File: src/rtl/channel_arbiter_if.sv
// Bundle of the arbiter's per-port input channels and its single output channel.
// A word moves on a channel in any cycle where its valid and ready are both high;
// valid never waits on ready, and a held word keeps its payload stable until taken.
interface channel_arbiter_if #(
    parameter int WIDTH = 8,
    parameter int PORTS = 2
);
    logic [PORTS*WIDTH-1:0] idata;
    logic [PORTS-1:0]       ivalid;
    logic [PORTS-1:0]       iready;
    logic [WIDTH-1:0]       odata;
    logic                   ovalid;
    logic                   oready;
    logic [PORTS-1:0]       ogrant;

    modport master (
        output idata, ivalid, oready,
        input  iready, odata, ovalid, ogrant
    );

    modport slave (
        input  idata, ivalid, oready,
        output iready, odata, ovalid, ogrant
    );
endinterface

File: src/rtl/channel_arbiter.sv
// Round-robin N:1 channel arbiter with bounded bursts and a single registered output stage.
// Arbitration state (last served port, burst length) is exposed on debug outputs.
module channel_arbiter #(
    parameter int WIDTH = 8,
    parameter int PORTS = 2,
    parameter int BURST = 1,
    localparam int LW = $clog2(PORTS),
    localparam int CW = $clog2(BURST + 1)
) (
    input  logic              clock,
    input  logic              resetn,
    channel_arbiter_if.slave  bus,
    output logic [LW-1:0]     dbg_last_o,
    output logic [CW-1:0]     dbg_cnt_o
);

    logic [LW-1:0]    last_q, last_d;
    logic [CW-1:0]    cnt_q, cnt_d;
    logic [WIDTH-1:0] odata_q, odata_d;
    logic             ovalid_q, ovalid_d;
    logic [PORTS-1:0] ogrant_q, ogrant_d;
    // Low from reset until the first clock edge so nothing is accepted in between.
    logic             run_q;

    logic             ld;
    logic             any_valid;
    logic             sticky;
    logic             xfer;
    logic             found;
    int               rot_sum;
    logic [LW-1:0]    rot_idx;
    logic [LW-1:0]    sel;
    logic [PORTS-1:0] sel_oh;

    assign ld        = !ovalid_q || bus.oready;
    assign any_valid = |bus.ivalid;
    assign xfer      = run_q && ld && any_valid;

    always_comb begin
        sticky  = (cnt_q != '0) && (cnt_q < CW'(BURST)) && bus.ivalid[last_q];
        sel     = last_q;
        found   = 1'b0;
        rot_sum = 0;
        rot_idx = '0;
        for (int k = 1; k <= PORTS; k++) begin
            rot_sum = int'(last_q) + k;
            if (rot_sum >= PORTS) rot_sum = rot_sum - PORTS;
            rot_idx = LW'(rot_sum);
            if (!found && bus.ivalid[rot_idx]) begin
                sel   = rot_idx;
                found = 1'b1;
            end
        end
        if (sticky) sel = last_q;
        sel_oh      = '0;
        sel_oh[sel] = 1'b1;
    end

    assign bus.iready = xfer ? sel_oh : '0;

    always_comb begin
        last_d   = last_q;
        cnt_d    = cnt_q;
        odata_d  = odata_q;
        ovalid_d = ovalid_q;
        ogrant_d = ogrant_q;
        if (ld) begin
            if (xfer) begin
                odata_d  = bus.idata[sel*WIDTH +: WIDTH];
                ovalid_d = 1'b1;
                ogrant_d = sel_oh;
                last_d   = sel;
                // A lone requester can win the rotation back; saturate so cnt stays within BURST.
                if ((sel == last_q) && (cnt_q != '0))
                    cnt_d = (cnt_q == CW'(BURST)) ? cnt_q : cnt_q + 1'b1;
                else
                    cnt_d = CW'(1);
            end else begin
                ovalid_d = 1'b0;
                ogrant_d = '0;
            end
        end
    end

    always_ff @(posedge clock or negedge resetn) begin
        if (!resetn) begin
            last_q   <= LW'(PORTS - 1);
            cnt_q    <= '0;
            odata_q  <= '0;
            ovalid_q <= 1'b0;
            ogrant_q <= '0;
            run_q    <= 1'b0;
        end else begin
            last_q   <= last_d;
            cnt_q    <= cnt_d;
            odata_q  <= odata_d;
            ovalid_q <= ovalid_d;
            ogrant_q <= ogrant_d;
            run_q    <= 1'b1;
        end
    end

    assign bus.odata  = odata_q;
    assign bus.ovalid = ovalid_q;
    assign bus.ogrant = ogrant_q;
    assign dbg_last_o = last_q;
    assign dbg_cnt_o  = cnt_q;

    a_iready_onehot0: assert property (@(posedge clock) disable iff (!resetn)
        $onehot0(bus.iready));
    a_grant_shape: assert property (@(posedge clock) disable iff (!resetn)
        ovalid_q ? $onehot(ogrant_q) : (ogrant_q == '0));
    a_stall_hold: assert property (@(posedge clock) disable iff (!resetn)
        (ovalid_q && !bus.oready) |=> (ovalid_q && $stable(odata_q) && $stable(ogrant_q)));
    a_cnt_range: assert property (@(posedge clock) disable iff (!resetn)
        cnt_q <= CW'(BURST));

endmodule

File: src/flat_wrapper.sv
// flat-port wrapper written by rule: the top's interface ports become plain ports
module channel_arbiter_flat 
#(
    parameter int WIDTH = 8,
    parameter int PORTS = 2,
    parameter int BURST = 1,
    localparam int LW = $clog2(PORTS),
    localparam int CW = $clog2(BURST + 1)
)
  (clock, resetn, dbg_last_o, dbg_cnt_o, bus_idata, bus_ivalid, bus_oready, bus_iready, bus_odata, bus_ovalid, bus_ogrant);
  channel_arbiter_if #(.WIDTH(WIDTH), .PORTS(PORTS)) bus_i ();
  input  logic clock;
  input  logic resetn;
  output logic [LW-1:0] dbg_last_o;
  output logic [CW-1:0] dbg_cnt_o;
  input wire logic [$bits(bus_i.idata)-1:0] bus_idata;
  input wire logic [$bits(bus_i.ivalid)-1:0] bus_ivalid;
  input wire logic [$bits(bus_i.oready)-1:0] bus_oready;
  output wire logic [$bits(bus_i.iready)-1:0] bus_iready;
  output wire logic [$bits(bus_i.odata)-1:0] bus_odata;
  output wire logic [$bits(bus_i.ovalid)-1:0] bus_ovalid;
  output wire logic [$bits(bus_i.ogrant)-1:0] bus_ogrant;
  assign bus_i.idata = bus_idata;
  assign bus_i.ivalid = bus_ivalid;
  assign bus_i.oready = bus_oready;
  assign bus_iready = bus_i.iready;
  assign bus_odata = bus_i.odata;
  assign bus_ovalid = bus_i.ovalid;
  assign bus_ogrant = bus_i.ogrant;
  channel_arbiter #(.WIDTH(WIDTH), .PORTS(PORTS), .BURST(BURST)) u_core (.clock(clock), .resetn(resetn), .bus(bus_i), .dbg_last_o(dbg_last_o), .dbg_cnt_o(dbg_cnt_o));
endmodule
File: config.mk
export PLATFORM = ihp-sg13g2
export DESIGN_NAME = channel_arbiter_flat
export DESIGN_NICKNAME = d
export VERILOG_FILES = /design/src/rtl/channel_arbiter_if.sv /design/src/rtl/channel_arbiter.sv /design/src/flat_wrapper.sv
export SDC_FILE = /design/constraint.sdc
export NUM_CORES = 1
export LEC_CHECK = 0
export ABC_AREA = 1
export BUFFER_PORTS_ARGS = -buffer_cell sg13g2_buf_2
export CORE_AREA = 18 18 81 84
export CTS_CLUSTER_SIZE = 7
export DETAILED_ROUTE_END_ITERATION = 7
export DIE_AREA = 0 0 99 102
export PLACE_DENSITY = 0.61
export SLEW_MARGIN = 20
export SYNTH_ARGS = -nofsm -noshare
export SYNTH_HDL_FRONTEND = slang
export SYNTH_SLANG_ARGS = --single-unit
File: constraint.sdc
create_clock -name clock -period 1.3 [get_ports clock]
set_input_delay 0.39 -clock clock [delete_from_list [all_inputs] [get_ports clock]]
set_output_delay 0.39 -clock clock [all_outputs]
set_load 0.02 [all_outputs]
# ---- Word level (Yosys, flattened, before mapping)
# Cells that the tools add are included.
# Widths: inputs -> output; s select.
dict set report totals {
  output_inout_bits 15
  register_bits 14
  word_cells 51
  input_bits 21
}
dict set report classes {
  mux 18
  order_cmp 8
  n_reduce_logical 12
  shift 1
  add_sub_neg 5
  n_eq_ne 1
}
# cell count
set ops {}
lappend ops {{$mux 1} 16}
lappend ops {{$shiftx 16x5->8} 1}
lappend ops {{$lt 1x2->1 const B} 4}
lappend ops {{$logic_and 1x1->1} 7}
lappend ops {{$add 1x2->3 const B} 1}
lappend ops {{$ge 3x2->1 const B} 1}
lappend ops {{$add 1x1->2 const B} 1}
lappend ops {{$ge 2x2->1 const B} 1}
lappend ops {{$logic_not 1->1} 2}
lappend ops {{$mux 2} 1}
lappend ops {{$reduce_and 2->1} 1}
lappend ops {{$reduce_or 2->1} 1}
lappend ops {{$sub 1x1->1 const B} 2}
lappend ops {{$add 1x1->1 const B} 1}
lappend ops {{$demux 1 s1} 1}
lappend ops {{$eq 1x1->1} 1}
lappend ops {{$ge 1x1->1 const B} 1}
lappend ops {{$logic_or 1x1->1} 1}
lappend ops {{$lt 1x1->1 const B} 1}

# ---- Longest topological paths before layout
# Gate-level depths: netlist of the first run.
dict set report logic_depth {
  depth_word 15
  ltp_mapped 5
  ltp_nobuf 5
}

# ---- Least setup slack after synthesis of the first run
# Ideal clock, no wire load.
dict set report synth_path {
  path_type {input-to-output}
  start {in bus_oready}
  end {out bus_iready[1]}
  path_stages 5
  required_ps 910
  setup_slack_ps 71
  arrival_time_ps 839
  path_buffers 1
  cell_sequence {nand2b_2 > nor2b_2 > buf_8 > nand2b_2 > inv_1}
}
dict set report synth_via {
  elab_chain_cells 4
}
# element line_no
set synth_lines {}
lappend synth_lines {{start, declared} flat_wrapper.sv:18} ;# input wire logic [$bits(bus_i.oready)-1:0] bus_oready;
lappend synth_lines {{$logic_or 1x1->1} channel_arbiter.sv:35} ;# assign ld = !ovalid_q || bus.oready;
lappend synth_lines {{$logic_and 1x1->1 (2 in series)} channel_arbiter.sv:37} ;# assign xfer = run_q && ld && any_valid;
lappend synth_lines {{$mux 2} channel_arbiter.sv:59} ;# assign bus.iready = xfer ? sel_oh : '0;
lappend synth_lines {{end, declared} flat_wrapper.sv:19} ;# output wire logic [$bits(bus_i.iready)-1:0] bus_iready;
# No other way between the ends.

# ---- Worst setup path after layout of the first run
dict set report layout_path {
  start {in bus_ivalid[0]}
  end {out bus_iready[0]}
}
dict set report layout_via {
  elab_chain_cells 12
  word_cells_on_any_way 21
  classes_between {order compare (2); mux (13); reduce/logical (6)}
}
# element line_no
set layout_lines {}
lappend layout_lines {{start, declared} flat_wrapper.sv:17} ;# input wire logic [$bits(bus_i.ivalid)-1:0] bus_ivalid;
lappend layout_lines {{$mux 1 (implied by the code) (2 in series)} channel_arbiter.sv:49} ;# if (!found && bus.ivalid[rot_idx]) begin
lappend layout_lines {{$mux 1} channel_arbiter.sv:49}
lappend layout_lines {{$logic_not 1->1} channel_arbiter.sv:49}
lappend layout_lines {{$logic_and 1x1->1} channel_arbiter.sv:49}
lappend layout_lines {{$mux 1} channel_arbiter.sv:49}
lappend layout_lines {{$mux 1} channel_arbiter.sv:54} ;# if (sticky) sel = last_q;
lappend layout_lines {{$lt 1x2->1 (implied by the code) / $ge 1x1->1 (equally long branches)} channel_arbiter.sv:56} ;# sel_oh[sel] = 1'b1;
lappend layout_lines {{$logic_and 1x1->1 (implied by the code)} channel_arbiter.sv:56}
lappend layout_lines {{$mux 1 (implied by the code)} channel_arbiter.sv:56}
lappend layout_lines {{$demux 1 s1} channel_arbiter.sv:56}
lappend layout_lines {{$mux 2 *} channel_arbiter.sv:59}
# Mark *: on every way between the ends. The rest lies on a longest branch, timed or not. The select of a mux whose other input is x is not followed.

==> key figures, run 1 <==
Run status
  – Status: completed

Placement
  – HPWL Detailed: 2.45 mm
  – Buffers on Ports: 35
  – RePlAce Congestion: 0.526
  – Placed instance area: 0.00168 sq mm

Clock tree
  – Cts bufs inserted: 3
  – Clk root buf: buf_2
  – Sink Count: 14
  – Max clock buf depth: 2
  – Hold Buf Count CTS: 0
  – Clk pin slew, worst setup/hold paths: 70 ps
  – Latest clock arrival within the worst-skew pair: 170 ps
  – CTS tree: done
  – Depth of the CTS H-tree: 1

STA
  – Final Hold Vio Count: 0
  – Setup TNS: 0 ps
  – Max Freq: 803 MHz
  – Setup Skew: 2.38 ps
  – RSZ-0062 raised after global routing: no
  – Slew @ Worst Pin: 204 ps
  – Max_slew headroom: 91.9%
  – Max Slew Vio Count: 0
  – Min Tclk post-route: 1250 ps
  – Period utilization: 95.8%
  – Max-fanout violation count: 0
  – Final setup viols: 0

Synthesis
  – Synth top area cells: dfrbpq_1 (51%), nand3_1 (16%), nand2_1 (11%)
  – Post-synth cell types: 12
  – Ys Warns: 1
  – Register area share after synthesis: 51.5%
  – Synth Register Bits: 14
  – Post-Synthesis Cells: 95
  – Post-synthesis cell area: 0.00133 sq mm
  – Mapped Nets: 116
  – Area leader, netlist: dfrbpq_1
  – Mean Syn Cell Area: 14.0 sq um
  – Synth top area share: 51.5%

Hold path
  – Hold Path End: u_core.dbg_cnt_o
  – Worst Hold Depth: 1
  – Min-delay src: u_core.dbg_cnt_o
  – Hold WC Path Type: flop to flop

Pwr
  – VDD IR-drop max: 5040 uV
  – Leak: 147 nW
  – PwrDens: 636 mW/mm^2

Route
  – Routed wire per std cell: 21.2 um
  – Drt total wl: 2.99 mm
  – Post-route antenna net violation count: 0
  – Via density: 4.84
  – Drt pass-1 iters: 4
  – Drt drc: 0
  – Initial drt markers: 23
  – DR vias: 682

Job
  – Max-cap violations: 0

Floorplan
  – Chip height: 102 um
  – I/O pin cnt: 36
  – Initial Util: 33.2%
  – Die Area: 0.0101 sq mm
  – Die X: 99 um
  – Well Taps: 0
  – Core area: 0.00401 sq mm
  – Num rows: 17

GRT
  – First-pass GRT wire length: 4.83 mm
  – Total GRT Usage: 4.41%
  – Total grt overflow: 0
  – Largest net degree at the start of global routing: 9
  – Vias in the first global route: 742
  – Initial antenna violation count: 0

Setup path
  – Buf/Inv on CP: 3
  – Crit path max-delay cell type: o21ai_1
  – RR Startpoint: u_core.bus.ovalid
  – Crit path largest cell delay: 100 ps
  – Worst R2R End: u_core.bus.odata[2]
  – R2r worst-path depth: 7
  – Startpoint types: input port
  – Crit end category: output port
  – Most used cell along the critical path: buf_2
  – Crit path max-delay family: buffers and inverters
  – CP max FO: 3
  – Crit path cell chain: buf_2 > o21ai_1 > nor2b_2 > nand2_1 > inv_1 > buf_2
  – Worst Path Required: 910 ps
  – Critical path class: input port to output port
  – Reg2Reg Setup Slack: 310 ps
  – CP arrival: 860 ps

Cells and area
  – Fin nets: 164
  – Commonest non-fill, non-tap cells in the layout: buf_2 (38), nand3_1 (24), inv_1 (22), nand2_1 (20), dfrbpq_1 (13)
  – N_diodes: 0
  – Share of cells above drive strength 1: 33.3%
  – Syn-to-layout area delta: 29.3%
  – Final instance area: 0.00172 sq mm
  – Commonest non-fill, non-tap cell in the layout: buf_2
## per-layer routing
| metal | global-route usage (%) | vias up | wire (um) |
|---|---|---|---|
| Metal1 | - | 394 | - |
| Metal2 | 12.4 | 282 | 1830 |
| Metal3 | 5.95 | 6 | 1130 |
| Metal4 | 0 | 0 | 23 |
| Metal5 | 0 | - | 0 |
## cell families (layout without fill, tap and decap cells)
| family | count (synthesis) | after routing | synth area share, % |
|---|---|---|---|
| simple gates | 51 | 51 | 33.5 |
| other cells | 1 | 1 | 0.545 |
| buf+inv | 25 | 71 | 11.7 |
| flops | 14 | 14 | 51.5 |
| compound gates | 4 | 4 | 2.72 |
## flip-flops by register name (all words and copies together) (netlist names)
register           flops
u_core.bus.ovalid      1
u_core.dbg_last_o      1
u_core.run_q           1
u_core.bus.odata       8
u_core.dbg_cnt_o       1
u_core.bus.ogrant      2
## final cells by class
class	count	area, sq um
flip-flops and latches	14	688
clock buffers	3	27.2
fillers	276	2290
inverters	24	134
tie cells	1	7.26
repair buffers	44	383
multi-input cells	55	483
## power by group
part	switching, W	total [W]	internal [W]
registers	0.0000253	0.000694	0.000669
logic	0.000159	0.000271	0.000112
clock network	0.0000827	0.000129	0.0000465
total	0.000267	0.00109	0.000828
## worst max path at each step
stage	start	end	slack [ps]	depth (start not counted)
finish	bus_ivalid[0]	bus_iready[0]	50	6
global route	bus_ivalid[0]	bus_iready[0]	20	6
floorplan	bus_oready	bus_iready[1]	70	5
detailed placement	bus_oready	bus_iready[0]	40	6
global placement	bus_ivalid[0]	bus_iready[0]	50	6
CTS	u_core.dbg_last_o	bus_iready[1]	30	6
## cells in the mapped netlist, drive strengths merged
library cell / number
nor2b: 1
dfrbpq: 14
nand2b: 3
o21ai: 4
nand3: 24
buf: 1
tiehi: 1
nand2: 23
inv: 24
## through the flow
step / util, % / total power, W / cells / setup slack [ps] / hold WS (ps)
after floorplan: - / 0.000858 / 95 / 71.0 / 286
after global placement: 42.0 / 0.000974 / 137 / 54.1 / 275
after detailed placement: 42.0 / 0.000980 / 137 / 37.8 / 276
after CTS: 42.7 / 0.00111 / 140 / 29.3 / 299
after global routing: 42.9 / 0.00116 / 141 / 19.9 / 308
final: 42.9 / 0.00109 / 141 / 54.2 / 293
## worst register-to-register path, stage by stage (launching register included)
cell and delay [ps]:
dfrbpq_1 210, nand2b_2 40, nor2b_2 130, buf_1 100, buf_1 90, buf_1 160, nand3_1 110, nand2_1 50
## repair_timing
item / CTS / global route
gates resized for setup: 0 / 2
setup endpoints to repair: 0 / 2
setup buffers: 0 / 1
(Power assumes the default switching activity.)
==> run 2: changes to the inputs <==
--- a/config.mk
+++ b/config.mk
@@ -6,7 +6,7 @@
 export NUM_CORES = 1
 export LEC_CHECK = 0
 export ABC_AREA = 1
-export BUFFER_PORTS_ARGS = -buffer_cell sg13g2_buf_2
+export BUFFER_PORTS_ARGS = -buffer_cell sg13g2_buf_4
 export CORE_AREA = 18 18 81 84
 export CTS_CLUSTER_SIZE = 7
 export DETAILED_ROUTE_END_ITERATION = 7
==> key figures, run 2 (same netlist as run 1, synthesis figures left out) <==
Run status
  – Status: completed

GRT
  – Total GRT Usage: 4.52%
  – Vias in the first global route: 773
  – Largest net degree at the start of global routing: 9
  – First-pass GRT wire length: 4.94 mm
  – Total grt overflow: 0
  – Initial antenna violation count: 0

Cells and area
  – Fin nets: 164
  – Commonest non-fill, non-tap cell in the layout: buf_4
  – Final std cells w/o fill: 141
  – Largest register FFs: 8
  – Share of cells above drive strength 1: 34.8%
  – Commonest non-fill, non-tap cells in the layout: buf_4 (35), nand3_1 (24), inv_1 (22), nand2_1 (18), dfrbpq_1 (13)
  – Syn-to-layout area delta: 44.1%
  – N_diodes: 0

STA
  – Max Slew Vio Count: 0
  – Final hold slack: 299 ps
  – Final Hold Vio Count: 0
  – Setup TNS: 0 ps
  – Max Freq: 787 MHz
  – Period utilization: 97.7%
  – Final setup viols: 0
  – RSZ-0062 raised after global routing: yes
  – Min Tclk post-route: 1270 ps
  – Setup Skew: 3.33 ps
  – Max-fanout violation count: 0
  – Max_slew headroom: 91.6%
  – Slew @ Worst Pin: 212 ps

Floorplan
  – Core area: 0.00401 sq mm
  – Well Taps: 0
  – Num rows: 17
  – Die X: 99 um
  – Die Area: 0.0101 sq mm
  – Initial Util: 33.2%
  – Chip height: 102 um
  – I/O pin cnt: 36

Route
  – Via density: 4.86
  – Routed wire per std cell: 21.1 um
  – DR vias: 685
  – Drt pass-1 iters: 4
  – Post-route antenna net violation count: 0
  – Drt drc: 0
  – Drt total wl: 2.98 mm
  – Initial drt markers: 41

Hold path
  – Hold WC Path Type: flop to flop
  – Worst Hold Depth: 1

Placement
  – HPWL Detailed: 2.51 mm
  – # placed instances: 137
  – RePlAce Congestion: 0.531
  – Buffers on Ports: 35

Pwr
  – Leak: 138 nW
  – PwrDens: 599 mW/mm^2
  – VDD IR-drop max: 3490 uV

Clock tree
  – Clk root buf: buf_2
  – CTS tree: done
  – Latest clock arrival within the worst-skew pair: 170 ps
  – Sink Count: 14
  – Clk pin slew, worst setup/hold paths: 70 ps
  – Max clock buf depth: 2
  – Hold Buf Count CTS: 0
  – Depth of the CTS H-tree: 1
  – Cts bufs inserted: 3

Setup path
  – CP max FO: 4
  – Critical path class: input port to output port
  – Worst Path Required: 910 ps
  – Startpoint types: input port
  – Crit end category: output port
  – R2r worst-path depth: 7
  – CP arrival: 880 ps

Job
  – Max-cap violations: 0
-- run 2: cell types whose count changed in the layout (fill, tap and decap cells not counted) --
| cell | delta |
|---|---|
| buf_2 | -35 |
| buf_4 | +35 |
| nand2_1 | -2 |
| nand2_2 | +2 |
-- run 2: power breakdown --
part / internal (W) / total [W] / switching [W]
registers: 0.000669 / 0.000698 / 0.0000296
clock network: 0.0000466 / 0.000131 / 0.0000841
logic: 0.000160 / 0.000320 / 0.000160
-- run 2: repair_timing --
item,CTS,global route
setup buffers,0,1
resized for setup,0,4
endpoints found under the setup margin,0,2
-- run 2: stage by stage --
| step | instance area (sq um) | util (%) | setup WS, ps | total power [W] |
|---|---|---|---|---|
| after floorplan | 1330 | - | 71.0 | 0.000858 |
| after global placement | 1870 | 46.7 | 39.5 | 0.00103 |
| after detailed placement | 1870 | 46.7 | 14.0 | 0.00103 |
| after CTS | 1900 | 47.4 | 12.8 | 0.00116 |
| after global routing | 1920 | 47.9 | -11.8 | 0.00121 |
| final | 1920 | 47.9 | 29.3 | 0.00115 |
-- run 2: worst paths after layout --
kind	startpoint	endpoint	slack, ps
max	bus_oready	bus_iready[1]	30
min	u_core.dbg_cnt_o	u_core.dbg_cnt_o	300
max reg2reg	u_core.bus.ovalid	u_core.bus.odata[3]	320
min reg2reg	u_core.dbg_cnt_o	u_core.dbg_cnt_o	300
max in group asynchronous	resetn	u_core.bus.odata[6]	610
min in group asynchronous	resetn	u_core.bus.odata[1]	420
-- run 2: final cells by class --
class	instances	area [sq um]
clock buffers	3	27.2
fillers	263	2090
inverters	24	134
multi-input cells	55	490
flip-flops and latches	14	688
tie cells	1	7.26
repair buffers	44	573
-- run 2: critical path: stages --
cell and delay (ps):
buf_4 60, nand2b_2 80, nor2b_2 140, nand2b_2 70, inv_1 40, buf_4 90
-- run 2: routing by layer --
metal | vias to the layer above | track usage, % | wire (um)
Metal1 | 392 | - | -
Metal2 | 281 | 12.5 | 1770
Metal3 | 12 | 6.24 | 1150
Metal4 | 0 | 0 | 50
Metal5 | - | 0 | 0
==> run 3: changes to the inputs <==
==> constraint.sdc (replaced) <==
create_clock -name clock -period 1.3 [get_ports clock]
set_input_delay 0.065 -clock clock [delete_from_list [all_inputs] [get_ports clock]]
set_output_delay 0.065 -clock clock [all_outputs]
set_load 0.02 [all_outputs]
==> key figures, run 3 (same netlist as run 1, synthesis figures left out) <==
Clock tree
  – Clk root buf: buf_2
  – # Post-CTS Setup Buffers: 0
  – Latest clock arrival within the worst-skew pair: 180 ps
  – Sink Count: 14
  – Cts bufs inserted: 3
  – Max clock buf depth: 2
  – Hold Buf Count CTS: 0
  – Post-CTS Resized: 0
  – CTS tree: done
  – Depth of the CTS H-tree: 1
  – Clk pin slew, worst setup/hold paths: 80 ps

Route
  – Drt pass-1 iters: 4
  – Drt drc: 0
  – Via density: 4.93
  – DR vias: 676
  – Initial drt markers: 44
  – Drt total wl: 2.89 mm
  – Routed wire per std cell: 21.1 um
  – Post-route antenna net violation count: 0

Setup path
  – Crit end category: output port
  – RR Startpoint: u_core.bus.ovalid
  – Critical path class: flop to output port
  – Startpoint types: flop
  – R2r worst-path depth: 5
  – Crit path largest cell delay: 210 ps
  – CP arrival: 860 ps
  – Buf/Inv on CP: 2
  – Worst R2R End: u_core.bus.odata[4]
  – Crit path max-delay family: simple AND/OR/NAND/NOR gates
  – Crit path max-delay cell type: dfrbpq_1
  – CP max FO: 5
  – Reg2Reg Setup Slack: 410 ps
  – Crit path cell chain: nand2b_2 > nor2b_2 > nand2_1 > inv_1 > buf_4
  – Worst Path Required: 1240 ps

Cells and area
  – Final instance area: 0.00188 sq mm
  – Commonest non-fill, non-tap cells in the layout: buf_4 (35), nand3_1 (24), inv_1 (23), nand2_1 (20), dfrbpq_1 (14)
  – Footprint of the multi-input gates: 483 sq um
  – Commonest non-fill, non-tap cell in the layout: buf_4
  – Largest register FFs: 8
  – Syn-to-layout area delta: 41.1%
  – N_diodes: 0
  – Reg area: 686 sq um
  – Share of cells above drive strength 1: 32.8%
  – # fillers: 257
  – Fin nets: 160

Run status
  – Status: completed

STA
  – Setup ws final: 371 ps
  – Slew @ Worst Pin: 201 ps
  – Min Tclk post-route: 929 ps
  – Max-fanout violation count: 0
  – RSZ-0062 raised after global routing: no
  – Max Freq: 1080 MHz
  – Setup TNS: 0 ps
  – Final setup viols: 0
  – Period utilization: 71.5%
  – Max Slew Vio Count: 0
  – Max_slew headroom: 92.0%
  – Setup Skew: 8.62 ps
  – Final Hold Vio Count: 0

GRT
  – Total GRT Usage: 4.40%
  – Total grt overflow: 0
  – GR Util Metal2: 11.8%
  – GRT Metal3 Usage: 6.32%
  – GRT busiest layer: Metal2
  – GRT Metal4 Usage: 0%
  – Largest net degree at the start of global routing: 9
  – Vias in the first global route: 715
  – First-pass GRT wire length: 4.70 mm
  – Initial antenna violation count: 0

Floorplan
  – Initial Util: 33.2%
  – Well Taps: 0
  – Die X: 99 um
  – Chip height: 102 um
  – Core area: 0.00401 sq mm
  – Die Area: 0.0101 sq mm
  – Num rows: 17
  – I/O pin cnt: 36

Pwr
  – Leak: 144 nW
  – VDD IR-drop max: 5690 uV
  – PwrDens: 604 mW/mm^2

Placement
  – Pre-CTS WS: 441 ps
  – Buffers on Ports: 35
  – RePlAce Congestion: 0.524
  – Placed instance area: 0.00185 sq mm
  – HPWL Detailed: 2.43 mm

Hold path
  – Hold WC Path Type: input port to asynchronous set/reset pin

Job
  – Max-cap violations: 0
-- run 3: cell type report --
cell class	instances	area share, %
clock buffer	3	1.45
inverter	24	7.05
multi-input combinational	55	25.7
sequential	14	36.5
tie	1	0.386
timing repair buffer	40	29.0
-- run 3: worst max-delay path by stage --
stage	startpoint	cells after the start	endpoint	slack, ps
after floorplan	u_core.dbg_last_o	5	u_core.dbg_last_o	550
after global placement	bus_oready	6	u_core.bus.odata[4]	460
after detailed placement	u_core.bus.ovalid	5	u_core.bus.odata[4]	440
after CTS	u_core.bus.ovalid	5	bus_iready[0]	350
after global routing	u_core.bus.ovalid	5	bus_iready[0]	260
final	u_core.bus.ovalid	5	bus_iready[0]	370
-- run 3: where the power goes --
group	switching, W	internal [W]
logic	0.000156	0.000155
clock network	0.0000840	0.0000466
registers	0.0000268	0.000667
total	0.000267	0.000869
-- run 3: metal layers --
layer	share of wire, %	wire length (um)	vias up
Metal1	-	-	385
Metal2	58	1670	285
Metal3	41	1190	6
Metal4	1.1	33	0
Metal5	0	0	-
-- run 3: per-stage QoR --
stage | utilization, % | cells | total power, W | hold WS [ps]
6_report | 46.9 | 137 | 0.00114 | 98.0
3_3_place_gp | 46.2 | 134 | 0.00102 | 282
3_5_place_dp | 46.2 | 134 | 0.00102 | 286
2_1_floorplan | - | 95 | 0.000858 | 162
5_1_grt | 46.9 | 137 | 0.00120 | 80.2
4_1_cts | 46.9 | 137 | 0.00115 | 95.2
-- run 3: worst register-to-register path: cells and delay by family (launching register included) --
family / cells / stage delay (ps)
buffers and inverters: 1 / 180
AND/OR/NAND/NOR: 4 / 380
flip-flops: 1 / 210
